$ cat src/rtl/red_accum_unit.sv
// red_accum_unit
//   Sums the four signed bytes of two captured 16-bit operands over four
//   clock edges and presents the sign-extended 10-bit total as a 16-bit
//   RED result.
//
// Ports
//   clk     in   1   rising-edge clock
//   rst_n   in   1   asynchronous active-low reset
//   start   in   1   request an operation (sampled only while idle)
//   flush   in   1   synchronous abort, wins over start
//   rs, rt  in   16  source operands, captured on an accepted start
//   busy    out  1   high whenever the FSM is not IDLE
//   valid   out  1   high for the single DONE cycle
//   result  out  16  sign-extended sum; holds until the next completion
module red_accum_unit (
    input  logic        clk,
    input  logic        rst_n,
    input  logic        start,
    input  logic        flush,
    input  logic [15:0] rs,
    input  logic [15:0] rt,
    output logic        busy,
    output logic        valid,
    output logic [15:0] result
);

    typedef enum logic [1:0] {IDLE, ACC, DONE} state_t;

    state_t      state, state_nx;
    logic [15:0] rs_q, rt_q;
    logic [9:0]  acc;
    logic [1:0]  cnt;
    logic [7:0]  byte_sel;
    logic [9:0]  sum;

    // Byte order: rs low, rs high, rt low, rt high.
    always_comb begin
        byte_sel = rs_q[7:0];
        case (cnt)
            2'd0: byte_sel = rs_q[7:0];
            2'd1: byte_sel = rs_q[15:8];
            2'd2: byte_sel = rt_q[7:0];
            2'd3: byte_sel = rt_q[15:8];
            default: byte_sel = rs_q[7:0];
        endcase
    end

    // Four bytes in -128..127 fit in -512..508, so 10 bits never overflow.
    assign sum = acc + {{2{byte_sel[7]}}, byte_sel};

    always_comb begin
        state_nx = state;
        case (state)
            IDLE:    if (start) state_nx = ACC;
            ACC:     if (cnt == 2'd3) state_nx = DONE;
            DONE:    state_nx = IDLE;
            default: state_nx = IDLE;
        endcase
        if (flush) state_nx = IDLE;
    end

    always_ff @(posedge clk or negedge rst_n) begin
        if (!rst_n) begin
            state  <= IDLE;
            rs_q   <= '0;
            rt_q   <= '0;
            acc    <= '0;
            cnt    <= '0;
            result <= '0;
        end else begin
            state <= state_nx;
            if (state == IDLE && start && !flush) begin
                rs_q <= rs;
                rt_q <= rt;
                acc  <= '0;
                cnt  <= '0;
            end else if (state == ACC && !flush) begin
                acc <= sum;
                // 2-bit counter wraps 3->0 exactly on the ACC->DONE edge.
                cnt <= cnt + 2'd1;
                if (cnt == 2'd3)
                    result <= {{6{sum[9]}}, sum};
            end
        end
    end

    assign busy  = (state != IDLE);
    // Combinational from state so a flush during DONE still shows the pulse.
    assign valid = (state == DONE);

endmodule
$ cat config.mk
export PLATFORM = asap7
export DESIGN_NAME = red_accum_unit
export DESIGN_NICKNAME = d
export VERILOG_FILES = /design/src/rtl/red_accum_unit.sv
export SDC_FILE = /design/constraint.sdc
export NUM_CORES = 1
export LEC_CHECK = 0
export ABC_AREA = 1
export BUFFER_PORTS_ARGS = -buffer_cell BUFx4_ASAP7_75t_R
export CAP_MARGIN = 20
export CORE_MARGIN = 1.2
export CORE_UTILIZATION = 47
export CORNER = TC
export CTS_CLUSTER_SIZE = 8
export DETAILED_ROUTE_END_ITERATION = 6
export PLACE_DENSITY = 0.68
export SLEW_MARGIN = 40
export SYNTH_ARGS = -nofsm -noshare
export SYNTH_HDL_FRONTEND = slang
export SYNTH_SLANG_ARGS = --single-unit
$ cat constraint.sdc
# times in ps, capacitances in fF
create_clock -name clk -period 580 [get_ports clk]
set_input_delay 0 -clock clk [delete_from_list [all_inputs] [get_ports clk]]
set_output_delay 0 -clock clk [all_outputs]
set_load 0.5 [all_outputs]
* After elaboration in Yosys (flattened, before gate mapping) *
Index checks and enable logic that the tools add are counted.

word-level totals
  register bits after elaboration = 56

cells by class
  equal/unequal tests = 7
  multiplexer cells = 9
  add/sub/neg operators = 2
  bitwise logic cells = 1
  reductions and logical operators = 10

operators with widths
  cell                                                                   count
  8-bit one-hot mux with 4 select lines                                  1
  10-bit two-way mux                                                     2
  10-bit adder                                                           1
  2-bit two-way mux                                                      5
  2-bit equality test, second input constant                             3
  2-bit by 1-bit equality test with 1-bit output, second input constant  2
  2-bit zero test                                                        2
  2-bit one-hot mux with 2 select lines                                  1
  2-bit nonzero test                                                     2
  1-bit logical AND                                                      3
  3-bit by 2-bit != test with 1-bit output, second input constant        1
  3-bit != test, second input constant                                   1
  3-bit AND reduction                                                    1
  2-bit by 1-bit adder with 2-bit output, second input constant          1
  2-bit AND reduction                                                    1
  1-bit zero test                                                        1
  1-bit NOT                                                              1

* Longest topological paths before layout *
Gate-level depths: netlist (run 1).

  word-level depth = 5
  depth in mapped cells = 14
  depth with buffers taken out = 13

* Least setup slack after synthesis (run 1) *
OpenSTA, ideal clock, no wires.

  path type = register to register
  start = register cnt[1]
  end = register acc[8]
  setup time = 27.4 ps
  data required time = 552.6 ps
  stages on the path, launching flop included = 13
  path buffers = 1
  clock period less this slack = 340.6 ps
  setup slack = 239.4 ps
  arrival = 313.2 ps
  path through = DFFASRHQNx1 BUFx12f INVx11 NAND2x2 NOR2x2 NOR2x2 NAND2x2 XOR2x1 NOR2x1 NAND2x1 OAI21x1 XOR2x2 OAI21x1

on the way
  longest elaborated chain between the ends = 5
  elaborated cells on any way between the ends = 8

ends and longest elaborated chain
  what                                         RTL line  text
  start: declaration                           32        logic [1:0] cnt;
  start signal: assignment                     80        cnt <= cnt + 2'd1;
  2-bit equality test (tied with other cells)  39        case (cnt)
  8-bit one-hot mux with 4 select lines (*)    39
  10-bit adder (*)                             49        assign sum = acc + {{2{byte_sel[7]}}, byte_sel};
  10-bit two-way mux (*)                       77        end else if (state == ACC && !flush) begin
  10-bit two-way mux (*)                       72        if (state == IDLE && start && !flush) begin
  end signal: assignment                       78        acc <= sum;
  end: declaration                             31        logic [9:0] acc;

Every way passes the cells marked *; elsewhere a longest branch is shown, timed or not. The select of a mux whose other input is x is not followed.
A chain may end at the register's enable or synchronous reset.

* Worst setup path after layout (run 1) *
  start = register cnt[0]
  end = register acc[9]

Same word-level chain as after synthesis.

==> metrics.txt, run 1 <==
Fmax=2280 MHz; Placed Instances=571; CTS tree=built; Post-CTS Setup Bufs=0; flop and latch count out of synthesis=56; nets=639; die extent in y=13.3 um; fin crit share=75.7%; Initial Utilization=48.8%; routability cong.=0.573; Die ar.=176 sq um; critical path class=register to register; Critical Path RT=624 ps; wire per inst=1.63 um; max-cap violations=0; CP arrival=483 ps; Post-Route Utilization=63.9%; minimum clock period=439 ps; Vias per Instance=6.02; clk slew on worst S/H paths=30 ps; Peak supply drop=3620 uV; Least-Margin Pin Slew=169 ps; Worst Setup End Kind=register; Post-DP HPWL=817 um; top cells by area, synth=DFFASRHQNx1 38%, NOR2x1 7.1%, AO21x1 6.6%; H-tree depth=2; Clk Tree Root Cell=BUFx4; post-synth top area cell=DFFASRHQNx1; boundary pin count=54; relative slew slack=47.0%; Total GRT Usage=7.89%; vias in the first global route=3902; Mapped Avg Cell Area=0.138 sq um; status=complete, no violations; Synth cell types=31; Slew Viols, Final=0; Post-Syn Area=55.5 sq um; Critical path origin=cnt[0]; Post-Syn Instances=403; first-pass iteration count of the detailed router=4; clk_skew=4.46 ps; Area growth, synth to finish=31.0%; std cell rows=39; register area share after synthesis=38.2%; final hold vios=0; Synth Warn #=1; ANT cells=0; post-CTS sizing=0; Sink Count=56; core area=114 sq um; static leakage=0.0527 uW; setup tns final=0 ps; CP Max Fanout=9; I/O Buffers=53; final setup fails=0; PwrDens=8360 nW/um^2; GRT overflow=0; proportion of layout cells with a drive suffix above 1=34.1%; Routed Antenna Nets=0; Yosys top cell area share=38.2%; hold crit path type=primary input to register; Die Span X=13.3 um; Clock Path Buffers=2; initial DRC count=19; Clk Latency, worst-skew pair=60 ps; CTS Buf Count=5; main flop type after synthesis=DFFASRHQNx1; global-route wire length before repair=1.83 mm; total number of vias=4104; Worst Hold Launch=start; R2R Path Start=cnt[0]; Setup crit start kind=register; largest net degree at the start of global routing=57; WL final=1.11 mm; Non-Filler Instances=682; # DRC=0; RSZ-0062 raised after global routing=false; async set-reset flop share out of synthesis=100%
## synth_stat cells, drive strengths merged, types with 2 or more instances
master and n:
AO32 2, INV 61, AND3 25, OR3 3
AOI21 16, OAI21 26, XOR2 13, NAND2 38
NOR2 54, AND2 3, AO21 43, NOR3 15
BUF 21, OAI22 7, AOI22 6, NAND3 10
DFFASRHQN 56
## cell families (layout without fill, tap and decap cells)
| kind of cell | count (synthesis) | in the layout | synth area share [%] |
|---|---|---|---|
| compound gates | 101 | 101 | 19.6 |
| buf+inv | 82 | 228 | 9.40 |
| simple gates | 148 | 148 | 28.3 |
| other cells | 1 | 56 | 0.0788 |
| fa+ha+maj | 1 | 1 | 0.236 |
| xor+xnor | 14 | 14 | 4.10 |
| flops | 56 | 56 | 38.2 |
## worst max-delay path, cell delays in order, from the launching register on
cell and delay [ps]:
DFFASRHQNx1 130, BUFx3 55, AND2x2 36, AOI22x1 20
AOI21x1 26, INVx1 14, NAND2x1 25, NOR2x2 25
NAND2x2 21, NOR2x2 18, NOR3x1 20, OAI21x1 13
NAND2x1 15
## metal layers
metal  up-vias  GRT usage (%)  part of all wire (%)  routed length, um
M7           -              0                     0                  0
M6           0              0                     0                  0
M5           0           2.18                   3.4                 38
M4          36           1.56                   6.8                 76
M3         202           17.2                    53                589
M2        2228           17.2                    37                408
M1        1638              -                     -                  -
## what timing repair did
item / CTS / global route
setup endpoints to repair: 0 / 0
hold endpoints to repair: 88 / 29
hold buffers: 98 / 3
## through the flow
step | hold WS [ps] | total power (uW) | setup WS (ps) | cell area, sq um
floorplan | -21.2 | 479 | 239 | 57.9
global placement | 32.1 | 522 | 148 | 63.6
detailed placement | 31.8 | 525 | 143 | 63.6
CTS | 9.14 | 609 | 141 | 71.8
global route | 9.45 | 633 | 124 | 72.7
finish | 9.95 | 608 | 141 | 72.7
## worst paths after layout
check	to	cells after the start	slack, ps
worst max register to register	acc[9]	12	141
worst max-delay path	acc[9]	12	141
min in group asynchronous	result[9]	6	11
worst min register to register	acc[4]	1	67
max in group asynchronous	acc[4]	8	474
worst min-delay path	rs_q[8]	4	10
## layout make-up
| cell class | instances | area (sq um) |
|---|---|---|
| Clock buffer | 8 | 1.09 |
| Fill cell | 586 | 41.0 |
| Inverter | 61 | 2.96 |
| Multi-Input combinational cell | 264 | 29.0 |
| Sequential cell | 56 | 21.2 |
| Tap cell | 78 | 2.27 |
| Tie cell | 56 | 2.45 |
| Timing Repair Buffer | 159 | 13.7 |
## where the power goes
group | internal, uW | switching, uW
Sequential | 143 | 34.4
Combinational | 159 | 201
Clock | 35.9 | 34.8
## flip-flops by register name (all words and copies together) (netlist names)
name,count
acc,10
rt_q,16
rs_q,16
result,10
cnt,2
state,2
## cell usage in the layout (no fill, tap or decap), drive strengths merged
master     count
BUF          167
INV           61
DFFASRHQN     56
TIEHI         56
NOR2          54
AO21          43
NAND2         38
OAI21         26
AND3          25
AOI21         16
NOR3          15
XOR2          13
NAND3         10
OAI22          7
AOI22          6
AND2           3
OR3            3
AO32           2
MAJ            1
XNOR2          1
OA21           1
(Power assumes the default switching activity.)
==> run 2, diff against run 1 <==
==> constraint.sdc (replaced) <==
# times in ps, capacitances in fF
create_clock -name clk -period 455 [get_ports clk]
set_input_delay 0 -clock clk [delete_from_list [all_inputs] [get_ports clk]]
set_output_delay 0 -clock clk [all_outputs]
set_load 0.5 [all_outputs]
==> run 2 against run 1 <==
The flow now finishes with violations (negative hold slack); maximum frequency is 9.6% higher; count of clock-buffer cells in the layout shrank 3; final area decreased by 1.5%; global-route usage is 0.18 points higher; core utilization decreased by 0.95 points; sequential power rose by 22%; worst setup slack worse by 86 ps; non-clock buffer count shrank 4.
==> metrics.txt, run 2 (synthesis results as in run 1) <==
failing checks=negative hold slack; setup tns final=0 ps (unchanged); Area growth, synth to finish=29.1%; area of the multi-input gates=29.0 sq um (unchanged); clk_skew=4.92 ps (+0.462 ps); Reg2Reg Depth=13 (+1); std cell rows=39 (unchanged); dpl ws=57.5 ps (-85.4 ps); ANT cells=0 (unchanged); CTS Buf Count=5 (unchanged); Peak supply drop=4850 uV (+34%); hold slack=-3.11 ps (-13.1 ps); Die ar.=176 sq um (unchanged); Slew Viols, Final=0 (unchanged); Pwr Total=756 uW (+24%); CP arrival=444 ps (-39 ps); Worst Setup End Kind=register; Total GRT Usage=8.07% (+0.18 points); CP Max Fanout=17 (+8); clk slew on worst S/H paths=31 ps (about the same); CTS tree=built; FF+latch area=21.2 sq um (unchanged); critical path class=register to register; wire length on M3=599 um (+1.7%); minimum clock period=400 ps (-38.6 ps); Clock Path Buffers=2 (unchanged); Routed Antenna Nets=0 (unchanged); die extent in y=13.3 um (unchanged); WL final=1.13 mm (+1.3%); commonest non-fill, non-tap cell in the layout=BUFx2; Post-DP HPWL=842 um (+3.1%); proportion of layout cells with a drive suffix above 1=33.7% (-0.44 points); routability cong.=0.553 (-3.5%); GRT overflow=0 (unchanged); Critical Path RT=498 ps (-125 ps); final hold vios=6 (+6); total number of vias=4132 (+0.68%); RSZ-0062 raised after global routing=false; Post-Layout Inst Area=71.6 sq um (-1.5%); status=finished, violations left; largest net degree at the start of global routing=57 (unchanged); final setup fails=0 (unchanged); Area after DPL=63.7 sq um (+0.14%); max-cap violations=0 (unchanged); H-tree depth=2 (unchanged); filler instances=604 (+3.1%); Least-Margin Pin Slew=171 ps (+1.49 ps); Clk Tree Root Cell=BUFx4; vias in the first global route=3956 (+1.4%); core area=114 sq um (unchanged); DRT M2 WL=429 um (+5.1%); routed length on M4=61 um (-20%); hold crit path type=primary input to asynchronous set/reset pin; global-route wire length before repair=1.89 mm (+3.3%); wire per inst=1.66 um (+1.9%); nets=635 (-0.63%); Fmax=2500 MHz (+9.6%); Die Span X=13.3 um (unchanged); first-pass iteration count of the detailed router=3 (-1); relative slew slack=46.6% (-0.47 points); fin crit share=88.0% (+12 points); Vias per Instance=6.09 (+1.3%); boundary pin count=54 (unchanged); R2R Setup Slk=55 ps (-86 ps); Setup crit start kind=register; I/O Buffers=53 (unchanged); setup ws final=54.5 ps (-86.4 ps); Initial Utilization=48.8% (unchanged); most frequent cells in the layout=97 x BUFx2, 58 x BUFx4, 56 x INVx1, 56 x DFFASRHQNx1, 56 x TIEHIx1; # DRC=0 (unchanged); static leakage=0.0511 uW (-3.0%); initial DRC count=88 (+69); PwrDens=10600 nW/um^2 (+26%); Clk Latency, worst-skew pair=62 ps (+2 ps); Sink Count=56 (unchanged); Regs by FF count=rs_q x16, rt_q x16
[run 2: changes by cell type in the layout (fill, tap and decap cells not counted), sizes merged]
cell | previous run | this run
BUF | 167 | 160
INV | 61 | 64
[run 2: path summary, 6_finish.rpt]
check,from,to
max in group asynchronous,rst_n,cnt[1]
setup reg to reg,cnt[0],acc[9]
min in group clk,start,rt_q[13]
hold reg to reg,acc[3],acc[3]
setup / recovery,cnt[0],acc[9]
hold / removal,rst_n,result[9]
[run 2: worst max-delay path, stage by stage, from the launching register on]
cell and delay [ps]:
DFFASRHQNx1 61, BUFx3 49, INVx8 25, NAND2x2 22, NOR2x2 17, NOR2x2 16, NAND2x2 25, XOR2x1 45
NOR2x2 23, NAND2x2 22, NOR2x2 17, NOR3x1 20, OAI21x1 13, NAND2x1 16
[run 2: per-layer routing]
| layer | vias up | part of all wire (%) | global-route usage [%] |
|---|---|---|---|
| M7 | - | 0 | 0 |
| M4 | 36 | 5.4 | 1.54 |
| M1 | 1630 | - | - |
| M3 | 166 | 53 | 17.4 |
| M5 | 0 | 3.4 | 2.18 |
| M2 | 2300 | 38 | 17.9 |
| M6 | 0 | 0 | 0 |
[run 2: where the power goes]
part           total [uW]  leakage [uW]  internal (uW)  switching [uW]
sequential            216       0.00926            182            34.2
clock                73.3      0.000929           23.8            49.5
combinational         467        0.0409            200             268
total                 756        0.0511            405             351
[run 2: per-stage QoR]
| step | util (%) | instances |
|---|---|---|
| global placement | 56.0 | 572 |
| global route | 63.0 | 678 |
| finish | 63.0 | 678 |
| floorplan | - | 458 |
| CTS | 63.0 | 678 |
| detailed placement | 56.0 | 572 |
[run 2: layout make-up]
type	count	area share (%)
repair buffers	155	18.0
tie cells	56	3.42
inverters	61	4.13
flip-flops and latches	56	29.6
clock buffers	5	0.712
well taps	78	3.18
multi-input cells	264	40.5
clock inverters	3	0.387
[run 2: repair_timing]
action                    4_1_cts  5_1_grt
setup buffers                   0        0
gates resized for setup         0        0
hold buffers                   98        0
hold endpoints to repair       88        0
